This design was run with a modified .lib file in place of the original IHP SG13G2 PDK's. Gate delays, capacitances and power were changed (see the excerpt below), so these are not the results of the original IHP SG13G2. The PDK's .lef, .gds and wire RC files are unchanged.

===== src/rtl/snn_pkg.sv =====
// Shared fixed-point definitions for the spiking-neuron blocks: Q0.16 per-tick
// probability format and window-count to rate conversion.
package snn_pkg;

  localparam int Q16_W = 16;
  localparam logic [Q16_W-1:0] Q16_MAX = 16'hFFFF;

  // total spikes over a 2^win_log2 window -> Q0.16 probability, saturating at 1.0
  function automatic logic [Q16_W-1:0] sat_shift_q16(input logic [16:0] total,
                                                     input int win_log2);
    logic [32:0] wide;
    wide = 33'(total) << (Q16_W - win_log2);
    if (wide > 33'(Q16_MAX)) return Q16_MAX;
    return wide[Q16_W-1:0];
  endfunction

endpackage


===== src/rtl/isi_meter.sv =====
// Inter-spike interval meter: counts enabled ticks since the last spike and
// reports the interval, saturating, on every spike after the first.
module isi_meter #(
  parameter int ISI_W = 16
) (
  input  logic             clk,
  input  logic             rst_n,
  input  logic             en,
  input  logic             spike,
  output logic [ISI_W-1:0] isi,
  output logic             isi_valid
);

  localparam logic [ISI_W-1:0] ISI_MAX = '1;

  logic [ISI_W-1:0] cnt;
  logic             seen;

  always_ff @(posedge clk or negedge rst_n) begin
    if (!rst_n) begin
      cnt       <= '0;
      seen      <= 1'b0;
      isi       <= '0;
      isi_valid <= 1'b0;
    end else begin
      isi_valid <= 1'b0;
      if (en) begin
        if (spike) begin
          // cnt restarts at 0 so the next spike reports cnt+1 enabled ticks
          cnt  <= '0;
          seen <= 1'b1;
          if (seen) begin
            isi       <= (cnt == ISI_MAX) ? ISI_MAX : cnt + ISI_W'(1);
            isi_valid <= 1'b1;
          end
        end else if (cnt != ISI_MAX) begin
          cnt <= cnt + ISI_W'(1);
        end
      end
    end
  end

endmodule


===== src/rtl/spike_rate_decoder.sv =====
// Spike-train rate decoder: counts spikes over a 2^WIN_LOG2 enabled-tick window,
// reports count and Q0.16 rate with valid/ready handshake, and measures ISI.
module spike_rate_decoder
  import snn_pkg::*;
#(
  parameter int WIN_LOG2 = 10,
  parameter int ISI_W    = 16
) (
  input  logic                clk,
  input  logic                rst_n,
  input  logic                en,
  input  logic                spike,
  input  logic                out_ready,
  output logic                out_valid,
  output logic [WIN_LOG2:0]   count,
  output logic [Q16_W-1:0]    rate_q16,
  output logic                overrun,
  output logic [ISI_W-1:0]    isi,
  output logic                isi_valid
);

  logic [WIN_LOG2-1:0] tick_cnt;
  logic [WIN_LOG2:0]   acc;
  logic [WIN_LOG2:0]   total;
  logic                final_tick;
  logic                handshake;

  assign final_tick = en && (&tick_cnt);
  assign total      = acc + (WIN_LOG2+1)'(spike);
  assign handshake  = out_valid && out_ready;

  always_ff @(posedge clk or negedge rst_n) begin
    if (!rst_n) begin
      tick_cnt  <= '0;
      acc       <= '0;
      out_valid <= 1'b0;
      count     <= '0;
      rate_q16  <= '0;
      overrun   <= 1'b0;
    end else begin
      if (en) begin
        tick_cnt <= tick_cnt + WIN_LOG2'(1);
        acc      <= final_tick ? '0 : total;
      end
      if (handshake) begin
        out_valid <= 1'b0;
        overrun   <= 1'b0;
      end
      // a new result wins over the consume; only an unaccepted one counts as overrun
      if (final_tick) begin
        count     <= total;
        rate_q16  <= sat_shift_q16(17'(total), WIN_LOG2);
        out_valid <= 1'b1;
        if (out_valid && !out_ready) overrun <= 1'b1;
      end
    end
  end

  isi_meter #(
    .ISI_W(ISI_W)
  ) u_isi_meter (
    .clk      (clk),
    .rst_n    (rst_n),
    .en       (en),
    .spike    (spike),
    .isi      (isi),
    .isi_valid(isi_valid)
  );

endmodule

===== config.mk =====
export PLATFORM = ihp-sg13g2
export DESIGN_NAME = spike_rate_decoder
export DESIGN_NICKNAME = d
export VERILOG_FILES = /design/src/rtl/snn_pkg.sv /design/src/rtl/isi_meter.sv /design/src/rtl/spike_rate_decoder.sv
export SDC_FILE = /design/constraint.sdc
export NUM_CORES = 1
export LEC_CHECK = 0
export ABC_AREA = 1
export BUFFER_PORTS_ARGS = -buffer_cell sg13g2_buf_2
export CAP_MARGIN = 20
export CORE_MARGIN = 20
export CORE_UTILIZATION = 30
export CTS_CLUSTER_DIAMETER = 100
export DETAILED_ROUTE_END_ITERATION = 8
export LIB_FILES = /design/modified/sg13g2_stdcell_typ_1p20V_25C.lib
export SYNTH_ARGS = -nofsm -noshare
export SYNTH_HDL_FRONTEND = slang
export SYNTH_SLANG_ARGS = --single-unit

===== constraint.sdc =====
create_clock -name clk -period 2.4 [get_ports clk]
set_input_delay 0.48 -clock clk [delete_from_list [all_inputs] [get_ports clk]]
set_output_delay 0.48 -clock clk [all_outputs]
set_load 0.05 [all_outputs]

===== ihp-sg13g2_excerpts/config.mk =====
# Excerpt of ihp-sg13g2/config.mk
# The design's config.mk overrides what is set with ?=.
export DONT_USE_CELLS += \
sg13g2_lgcp_1 \
sg13g2_sighold \
sg13g2_slgcp_1 \
sg13g2_dfrbp_2
export IO_PLACER_V ?= Metal2
export IO_PLACER_H ?= Metal3
export MIN_ROUTING_LAYER    ?= Metal2
export MAX_ROUTING_LAYER    ?= Metal5

===== ihp-sg13g2_excerpts/tech.lef =====
# Excerpt of ihp-sg13g2/lef/sg13g2_tech.lef
LAYER Metal1
  TYPE ROUTING ;
  DIRECTION HORIZONTAL ;
  PITCH 0.42 ;
  WIDTH 0.16 ;
END Metal1
LAYER Metal2
  TYPE ROUTING ;
  DIRECTION VERTICAL ;
  PITCH 0.48 ;
  WIDTH 0.20 ;
END Metal2
LAYER Metal3
  TYPE ROUTING ;
  DIRECTION HORIZONTAL ;
  PITCH 0.42 ;
  WIDTH 0.20 ;
END Metal3
LAYER Metal4
  TYPE ROUTING ;
  DIRECTION VERTICAL ;
  PITCH 0.48 ;
  WIDTH 0.20 ;
END Metal4
LAYER Metal5
  TYPE ROUTING ;
  DIRECTION HORIZONTAL ;
  PITCH 0.42 ;
  WIDTH 0.20 ;
END Metal5
# Excerpt of ihp-sg13g2/lef/sg13g2_stdcell.lef
SITE CoreSite
  CLASS CORE ;
  SIZE 0.48 BY 3.78 ;
END CoreSite

===== ihp-sg13g2_excerpts/setRC.tcl =====
# Excerpt of ihp-sg13g2/setRC.tcl
# kohm/um and pF/um, for estimates until the routed wires are extracted.
set_layer_rc -layer Metal2 -resistance 2.53519E-03 -capacitance 1.69121E-04
set_layer_rc -layer Metal3 -resistance 1.54329E-03 -capacitance 1.82832E-04
set_layer_rc -layer Metal4 -resistance 6.31424E-04 -capacitance 1.66454E-04
set_layer_rc -layer Metal5 -resistance 6.84051E-04 -capacitance 8.57431E-05
set_wire_rc -signal -resistance 2.07259E-03 -capacitance 1.73072E-04
set_wire_rc -clock -resistance 2.48603E-03 -capacitance 1.44812E-04

===== ihp-sg13g2_excerpts/modified/cells.lib =====
/* Modified .lib (not the original IHP SG13G2 values) */
/* An excerpt, not the whole library; the values are the modified ones that the flow read. Cells:
   for some kinds of gate, the type with the most total area after synthesis. Some cells of the
   worst setup path after layout are included. Delay tables are given for some arcs of that path,
   cut to the rows and columns near its slews and loads. Further tables are examples, with their
   first few index points only. Other cells, attributes and tables are omitted. */
/* /design/modified/sg13g2_stdcell_typ_1p20V_25C.lib (modified) */
library (sg13g2_stdcell_typ_1p20V_25C) {
  delay_model : table_lookup;
  capacitive_load_unit (1,pf);
  leakage_power_unit : "1pW";
  time_unit : "1ns";
  voltage_unit : "1V";
  input_threshold_pct_fall : 50;
  input_threshold_pct_rise : 50;
  nom_voltage : 1.2;
  output_threshold_pct_fall : 50;
  output_threshold_pct_rise : 50;
  slew_lower_threshold_pct_fall : 20;
  slew_lower_threshold_pct_rise : 20;
  slew_upper_threshold_pct_fall : 80;
  slew_upper_threshold_pct_rise : 80;
  power_lut_template (POWER_7x7ds1) {
    variable_1 : input_transition_time;
    variable_2 : total_output_net_capacitance;
  }
  lu_table_template (TIMING_DELAY_7x7ds1) {
    variable_1 : input_net_transition;
    variable_2 : total_output_net_capacitance;
  }
  power_lut_template (passive_POWER_7x1ds1) {
    variable_1 : input_transition_time;
  }
  cell (sg13g2_a22oi_1) {
    area : 10.8486;
    cell_leakage_power : 115.258;
    pin (Y) {
      direction : "output";
      function : "!((A1*A2)+(B1*B2))";
      max_capacitance : 0.3;
      timing () {
        related_pin : "A1";
        timing_sense : negative_unate;
        timing_type : combinational;
        cell_rise (TIMING_DELAY_7x7ds1) {
          index_1 ("0.0186, 0.0966, 0.174");
          index_2 ("0.001, 0.0234, 0.039");
          values ( \
            "0.0638089, 0.218949, 0.325374", \
            "0.096793, 0.25825, 0.365116", \
            "0.116408, 0.290963, 0.398785" \
          );
        }
      }
    }
    pin (A1) {
      direction : "input";
      capacitance : 0.00406573;
    }
    pin (A2) {
      direction : "input";
      capacitance : 0.00405535;
    }
    pin (B1) {
      direction : "input";
      capacitance : 0.00397961;
    }
    pin (B2) {
      direction : "input";
      capacitance : 0.00395016;
    }
  }
  cell (sg13g2_and2_1) {
    area : 9.072;
    cell_leakage_power : 177.517;
    pin (X) {
      direction : "output";
      function : "(A*B)";
      max_capacitance : 0.3;
      timing () {
        related_pin : "A";
        timing_sense : positive_unate;
        timing_type : combinational;
        cell_rise (TIMING_DELAY_7x7ds1) {
          index_1 ("0.0186, 0.0966");
          index_2 ("0.001, 0.0234");
          values ( \
            "0.0510491, 0.104013", \
            "0.0758351, 0.129549" \
          );
        }
      }
    }
    pin (A) {
      direction : "input";
      capacitance : 0.00272054;
    }
    pin (B) {
      direction : "input";
      capacitance : 0.00271365;
    }
  }
  cell (sg13g2_buf_1) {
    area : 7.2576;
    cell_leakage_power : 98.1821;
    pin (X) {
      direction : "output";
      function : "A";
      max_capacitance : 0.3;
    }
    pin (A) {
      direction : "input";
      capacitance : 0.00314611;
    }
  }
  cell (sg13g2_buf_2) {
    area : 9.072;
    pin (X) {
      direction : "output";
      function : "A";
      max_capacitance : 0.6;
      timing () {
        related_pin : "A";
        timing_sense : positive_unate;
        timing_type : combinational;
        cell_rise (TIMING_DELAY_7x7ds1) {
          index_1 ("0.0186, 0.0966");
          index_2 ("0.001, 0.0468, 0.078");
          values ( \
            "0.0375658, 0.0845553, 0.113878", \
            "0.0626506, 0.110364, 0.139655" \
          );
        }
      }
    }
    pin (A) {
      direction : "input";
      capacitance : 0.00364077;
    }
  }
  cell (sg13g2_dfrbpq_1) {
    area : 48.9888;
    cell_leakage_power : 541.147;
    pin (Q) {
      direction : "output";
      function : "IQ";
      max_capacitance : 0.3;
      timing () {
        related_pin : "CLK";
        timing_sense : non_unate;
        timing_type : rising_edge;
        cell_rise (TIMING_DELAY_7x7ds1) {
          index_1 ("0.0186, 0.0966");
          index_2 ("0.001, 0.0234");
          values ( \
            "0.107855, 0.152874", \
            "0.133779, 0.179194" \
          );
        }
      }
    }
    pin (CLK) {
      direction : "input";
      capacitance : 0.00307434;
      internal_power () {
        rise_power (passive_POWER_7x1ds1) {
          index_1 ("0.0186, 0.0966");
          values ( \
            "0.0131457, 0.012686" \
          );
        }
      }
    }
    pin (D) {
      direction : "input";
      capacitance : 0.00157578;
    }
    pin (RESET_B) {
      direction : "input";
      capacitance : 0.00564619;
    }
    ff (IQ,IQN) {
      clear : "RESET_B'";
      clocked_on : "CLK";
      next_state : "D";
    }
  }
  cell (sg13g2_inv_1) {
    area : 5.4432;
    cell_leakage_power : 64.2633;
    pin (Y) {
      direction : "output";
      function : "!(A)";
      max_capacitance : 0.3;
      timing () {
        related_pin : "A";
        timing_sense : negative_unate;
        timing_type : combinational;
        cell_rise (TIMING_DELAY_7x7ds1) {
          index_1 ("0.0186, 0.0966, 0.174");
          index_2 ("0.001, 0.0234, 0.039");
          values ( \
            "0.0226212, 0.0933866, 0.140951", \
            "0.0438167, 0.140117, 0.189576", \
            "0.0544052, 0.177133, 0.232361" \
          );
        }
      }
    }
    pin (A) {
      direction : "input";
      capacitance : 0.00384238;
    }
  }
  cell (sg13g2_nand2_1) {
    area : 7.2576;
    cell_leakage_power : 103.994;
    pin (Y) {
      direction : "output";
      function : "!(A*B)";
      max_capacitance : 0.3;
      timing () {
        related_pin : "A";
        timing_sense : negative_unate;
        timing_type : combinational;
        cell_fall (TIMING_DELAY_7x7ds1) {
          index_1 ("0.0186, 0.0966");
          index_2 ("0.001, 0.0234");
          values ( \
            "0.0370836, 0.152695", \
            "0.0651054, 0.203687" \
          );
        }
      }
      internal_power () {
        related_pin : "B";
        rise_power (POWER_7x7ds1) {
          index_1 ("0.0186, 0.0966");
          index_2 ("0.001, 0.0234");
          values ( \
            "0.0025895, 0.00278536", \
            "0.00238699, 0.00260465" \
          );
        }
      }
    }
    pin (A) {
      direction : "input";
      capacitance : 0.00314566;
    }
    pin (B) {
      direction : "input";
      capacitance : 0.00324615;
    }
  }
  cell (sg13g2_nand2_2) {
    area : 10.8864;
    pin (Y) {
      direction : "output";
      function : "!(A*B)";
      max_capacitance : 0.6;
      timing () {
        related_pin : "A";
        timing_sense : negative_unate;
        timing_type : combinational;
        cell_fall (TIMING_DELAY_7x7ds1) {
          index_1 ("0.0186, 0.0966, 0.174");
          index_2 ("0.001, 0.0468");
          values ( \
            "0.0341436, 0.158039", \
            "0.059857, 0.208959", \
            "0.0743651, 0.253187" \
          );
        }
      }
    }
    pin (A) {
      direction : "input";
      capacitance : 0.00609487;
    }
    pin (B) {
      direction : "input";
      capacitance : 0.00622731;
    }
  }
  cell (sg13g2_nand3_1) {
    area : 9.072;
    pin (Y) {
      direction : "output";
      function : "!(A*B*C)";
      max_capacitance : 0.3;
      timing () {
        related_pin : "A";
        timing_sense : negative_unate;
        timing_type : combinational;
        cell_rise (TIMING_DELAY_7x7ds1) {
          index_1 ("0.0966, 0.174, 0.3294");
          index_2 ("0.001, 0.0234");
          values ( \
            "0.0606319, 0.162813", \
            "0.0750823, 0.204823", \
            "0.0940561, 0.270284" \
          );
        }
      }
    }
    pin (A) {
      direction : "input";
      capacitance : 0.00313895;
    }
    pin (B) {
      direction : "input";
      capacitance : 0.00328034;
    }
    pin (C) {
      direction : "input";
      capacitance : 0.0032473;
    }
  }
  cell (sg13g2_nor2_1) {
    area : 7.2576;
    cell_leakage_power : 145.945;
    pin (Y) {
      direction : "output";
      function : "!(A+B)";
      max_capacitance : 0.3;
    }
    pin (A) {
      direction : "input";
      capacitance : 0.00346638;
    }
    pin (B) {
      direction : "input";
      capacitance : 0.00332773;
    }
  }
  cell (sg13g2_nor2_2) {
    area : 10.8864;
    pin (Y) {
      direction : "output";
      function : "!(A+B)";
      max_capacitance : 0.3;
      timing () {
        related_pin : "B";
        timing_sense : negative_unate;
        timing_type : combinational;
        cell_rise (TIMING_DELAY_7x7ds1) {
          index_1 ("0.0186, 0.0966");
          index_2 ("0.001, 0.0234");
          values ( \
            "0.0329246, 0.105276", \
            "0.05468, 0.141237" \
          );
        }
      }
    }
    pin (A) {
      direction : "input";
      capacitance : 0.00661578;
    }
    pin (B) {
      direction : "input";
      capacitance : 0.00638892;
    }
  }
  cell (sg13g2_nor2b_2) {
    area : 12.7008;
    pin (Y) {
      direction : "output";
      function : "!(A+!B_N)";
      max_capacitance : 0.6;
      timing () {
        related_pin : "A";
        timing_sense : negative_unate;
        timing_type : combinational;
        cell_rise (TIMING_DELAY_7x7ds1) {
          index_1 ("0.0186, 0.0966");
          index_2 ("0.001, 0.0468");
          values ( \
            "0.0325652, 0.176933", \
            "0.0543836, 0.214378" \
          );
        }
      }
    }
    pin (A) {
      direction : "input";
      capacitance : 0.00646568;
    }
    pin (B_N) {
      direction : "input";
      capacitance : 0.00305574;
    }
  }
  cell (sg13g2_o21ai_1) {
    area : 9.072;
    cell_leakage_power : 143.103;
    pin (Y) {
      direction : "output";
      function : "!((A1+A2)*B1)";
      max_capacitance : 0.3;
      timing () {
        related_pin : "A1";
        timing_sense : negative_unate;
        timing_type : combinational;
        cell_rise (TIMING_DELAY_7x7ds1) {
          index_1 ("0.0186, 0.0966, 0.174");
          index_2 ("0.001, 0.0234, 0.039");
          values ( \
            "0.0454522, 0.152066, 0.225069", \
            "0.0648368, 0.174102, 0.247297", \
            "0.0774411, 0.19296, 0.266423" \
          );
        }
      }
      internal_power () {
        related_pin : "B1";
        rise_power (POWER_7x7ds1) {
          index_1 ("0.0186, 0.0966");
          index_2 ("0.001, 0.0234, 0.039");
          values ( \
            "0.00160531, 0.00209212, 0.00208489", \
            "0.00145993, 0.00186839, 0.00190533" \
          );
        }
      }
    }
    pin (A1) {
      direction : "input";
      capacitance : 0.00472017;
    }
    pin (A2) {
      direction : "input";
      capacitance : 0.00467684;
    }
    pin (B1) {
      direction : "input";
      capacitance : 0.00449348;
    }
  }
  cell (sg13g2_or4_1) {
    area : 14.5152;
    cell_leakage_power : 217.191;
    pin (X) {
      direction : "output";
      function : "(A+B+C+D)";
      max_capacitance : 0.3;
      timing () {
        related_pin : "A";
        timing_sense : positive_unate;
        timing_type : combinational;
        cell_rise (TIMING_DELAY_7x7ds1) {
          index_1 ("0.0186, 0.0966, 0.174");
          index_2 ("0.001, 0.0234, 0.039");
          values ( \
            "0.0452585, 0.091918, 0.121522", \
            "0.0741221, 0.120679, 0.150293", \
            "0.0940673, 0.141452, 0.170958" \
          );
        }
      }
    }
    pin (A) {
      direction : "input";
      capacitance : 0.00292427;
    }
    pin (B) {
      direction : "input";
      capacitance : 0.00282178;
    }
    pin (C) {
      direction : "input";
      capacitance : 0.00278476;
    }
    pin (D) {
      direction : "input";
      capacitance : 0.00269199;
    }
  }
  cell (sg13g2_xnor2_1) {
    area : 14.5152;
    cell_leakage_power : 288.255;
    pin (Y) {
      direction : "output";
      function : "!(A^B)";
      max_capacitance : 0.3;
      timing () {
        related_pin : "B";
        timing_sense : non_unate;
        timing_type : combinational;
        cell_rise (TIMING_DELAY_7x7ds1) {
          index_1 ("0.0186, 0.0966");
          index_2 ("0.0234, 0.039");
          values ( \
            "0.133355, 0.199972", \
            "0.160005, 0.226837" \
          );
        }
      }
    }
    pin (A) {
      direction : "input";
      capacitance : 0.0069148;
    }
    pin (B) {
      direction : "input";
      capacitance : 0.00625862;
    }
  }
}

The following results are with the modified .lib, not the original.
---- Cells and area after synthesis, for the excerpt's cell types ----
cells by type
  library cell     number  total area (sq um)
  dfrbpq_1         78      3821.1
  o21ai_1          72      653.2
  nand2_1          51      370.1
  inv_1            65      353.8
  xnor2_1          24      348.4
  and2_1           14      127.0
  nand3_1          14      127.0
  buf_1            16      116.1
  nor2_1           12      87.1
  nand2_2          6       65.3
  or4_1            4       58.1
  nor2_2           5       54.4
  a22oi_1          2       21.7
  nor2b_2          1       12.7
  buf_2            1       9.1
  other types (9)  27      350.2
  total            392     6575.3

---- Slew, load and delay along the final worst setup path ----
With extracted wires. A load is pins plus wire; the timer also models wire resistance, so a delay can differ from the table's value at that load.
start of the path
  kind .................................... input -> register
  input arrival ........................... 0.4800 ns
arc by arc
  library cell  arc     transitions   input wire delay (ns)  slew at the input (ns)  fanout  output load (pF)  cell delay (ns)
  buf_2         A to X  rise to rise  0.0002                 0.0004                  5       0.0318            0.0630
  nand2_2       A to Y  rise to fall  0.0004                 0.0492                  3       0.0189            0.0964
  nor3_2        C to Y  fall to rise  0.0002                 0.0859                  2       0.0146            0.1370
  nand2_2       A to Y  rise to fall  0.0002                 0.1370                  2       0.0144            0.1156
  nor2_2        B to Y  fall to rise  0.0001                 0.0873                  2       0.0137            0.1001
  nand2_2       A to Y  rise to fall  0.0001                 0.0859                  2       0.0141            0.0979
  nor2_2        B to Y  fall to rise  0.0001                 0.0763                  2       0.0139            0.0968
  nand2_2       A to Y  rise to fall  0.0001                 0.0852                  2       0.0145            0.0988
  nor2b_2       A to Y  fall to rise  0.0002                 0.0775                  2       0.0116            0.0852
  nand2_1       A to Y  rise to fall  0.0000                 0.0765                  1       0.0075            0.0961
  xnor2_1       B to Y  fall to rise  0.0001                 0.0755                  4       0.0239            0.1547
  nand2_2       A to Y  rise to fall  0.0001                 0.1622                  8       0.0362            0.2053
  nand3_1       A to Y  fall to rise  0.0006                 0.1758                  1       0.0028            0.0859
at the end point
  arrival ................................. 1.9149 ns
  required time ........................... 2.5265 ns
  setup slack ............................. 0.6116 ns

The following results are with the modified .lib, not the original.
==> flow_summary.ini <==
[floorplanning]
die_area_mm2 = 0.0354
die_w_um = 188
core_area_mm2 = 0.0212
die_y_um = 188
ios = 51
tapCellCount = 0
rows = 38
start_util_pct = 31.0

[clock_tree]
clk_latency_ps = 230
cts_resized = 0
cts_tree = done
cts_buffer_depth = 2
cts_hold_buf = 0
cts_root_buf = buf_8
clkSinkCount = 78
cts_setup_buffers = 0
clk_pin_slew_ps = 20
cts_max_level = 4
cts_buffers = 17

[final_layout]
multi_input_area_mm2 = 0.00228
final_cells = 471
layout_commonest_cell = dfrbpq_1
fillCellCount = 1313
final_layout_size_suffix_gt1_share_pct = 17.4
stdcell_area_mm2 = 0.00786
n_antenna_cell = 0
layout_common_cells = dfrbpq_1, o21ai_1, inv_1, nand2_1, buf_2
seqCellArea_mm2 = 0.00382
area_growth_pct = 19.6
fin_nets = 476

[critical_path]
arrival_ps = 1910
cp_data_required_time_ps = 2530
cp_max_fo = 8
critPathLaunchType = input port
critical_path_class = in2reg
crit_path_end_kind = register

[timing]
fin_crit_ps = 1790
layout_worst_path_cycle_share_pct = 74.5
fmax_mhz = 559
rsz0062_at_grt = no
slew_violations = 0
hold_ws_ps = 189
drv_fanout = 1
setup_viol = 0
tightest_slew_ps = 431
fin_ws_ps = 612
relSlewSlack_pct = 82.8
fin_worst_skew_ps = 13.9
hold_violations = 0
setup-tns-final_ps = 0

[place]
placed_cells = 452
place.gp.congestion = 0.504
placed_area_mm2 = 0.00710
place_ws_ps = 399
port-buffer-count = 50
hpwl_mm = 8.42

[power_and_ir_drop]
intPower_uw = 3330
p_per_area_mw_per_mm2 = 520
ir_drop_mv = 10.6
pwr-share-seq_pct = 58.1
netSwitchingPower_uw = 761
switching_share_pct = 18.6
p_clk_share_pct = 34.1
p_leak_uw = 1.04
p_comb_share_pct = 7.8

[grt]
grt_pass1_wl_mm = 17.5
grt_pass1_vias = 2835
gr-total-overflow = 0
track_usage_pct = 4.31
grt_antenna_before_repair = 0
grt_max_degree = 17

[detailed_routing]
route.metal4.wl_um = 118
wirelength_mm = 11.0
drt_iter0_drc = 101
viasPerCell = 5.68
wl_metal2_mm = 6.12
firstDrtPassIters = 4
num_vias = 2676
dr_wl_metal3_mm = 4.74
wl_per_cell_um = 23.3
ant_nets = 0
post-route-drc-count = 0

[worst_hold_path]
hp-class = reg2reg

[synthesis]
synth.distinct_cells = 24
avgSynthCellArea_um2 = 16.8
ys.flop_type = dfrbpq_1
synthCells = 392
ys_seq_area_share_pct = 58.1
synth-seq-cells = 78
yosysWarnings = 1
syn_area_mm2 = 0.00658
synth_fp_nets = 397

[run_status]
status = finished, violations left
violations = max-fanout violations

[flow_run]
drv_cap = 0
synth_stat cells (2+ instances only):
master	number	share of area, %
xor2_1	11	2.4
nand3_1	14	1.9
xnor2_1	24	5.3
nand2b_1	2	0.28
o21ai_1	72	9.9
and2_1	14	1.9
nand2_1	51	5.6
nor2_2	5	0.83
nor2b_1	3	0.41
dfrbpq_1	78	58
nor2_1	12	1.3
nand2_2	6	0.99
nor3_2	3	0.75
or3_1	2	0.39
a22oi_1	2	0.33
and3_1	3	0.58
buf_1	16	1.8
or4_1	4	0.88
inv_1	65	5.4
critical path, stage by stage:
cell and delay (ps):
buf_2 60, nand2_2 100, nor3_2 140, nand2_2 120, nor2_2 100, nand2_2 100
nor2_2 100, nand2_2 100, nor2b_2 90, nand2_1 100, xnor2_1 150, nand2_2 210
nand3_1 90
final timing paths:
path,from,endpoint,slack (ps),cells after the start
max,spike,rate_q16[12],610,13
min reg2reg,tick_cnt[2],tick_cnt[2],190,1
max reg2reg,tick_cnt[0],rate_q16[12],670,11
min in group asynchronous,rst_n,count[2],410,1
min,tick_cnt[2],tick_cnt[2],190,1
max in group asynchronous,rst_n,u_isi_meter.isi[2],1450,4
per-stage QoR:
stage	util [%]	power [uW]
floorplan	-	2610
global placement	33.4	2700
detailed placement	33.4	2710
CTS	37.0	4120
global route	37.0	4200
finish	37.0	4090
metal layers:
layer	vias to the layer above	share of wire (%)	global-route usage, %
Metal5	-	0	0
Metal4	0	1.1	0
Metal3	32	43	6.71
Metal2	1193	56	11.0
Metal1	1451	-	-
cell type report:
type,instances,share of cell area (%)
multi-input cells,232,28.9
flip-flops and latches,78,48.6
clock buffers,19,9.71
repair buffers,77,8.26
inverters,65,4.50
registers in the layout (all words and copies together) (netlist names):
register,flops
overrun,1
out_valid,1
u_isi_meter.seen,1
u_isi_meter.isi_valid,1
rate_q16,11
u_isi_meter.cnt,16
acc,11
count,10
u_isi_meter.isi,16
tick_cnt,10
power by group through the flow:
stage / clock [uW] / combinational [uW] / sequential, uW
floorplan: 0 / 190 / 2420
global placement: 0 / 318 / 2380
detailed placement: 0 / 321 / 2390
CTS: 1420 / 322 / 2380
global route: 1470 / 347 / 2390
finish: 1390 / 317 / 2380
cells by family after synthesis:
logic type / Yosys count / share of synthesized area (%)
and+or+nand+nor: 122 / 16.5
buffers and inverters: 82 / 7.28
DFF: 78 / 58.1
AOI/OAI and AO/OA: 75 / 10.4
xor gates and xnor gates: 35 / 7.73
Note: power is estimated with default switching activity, not from simulation.
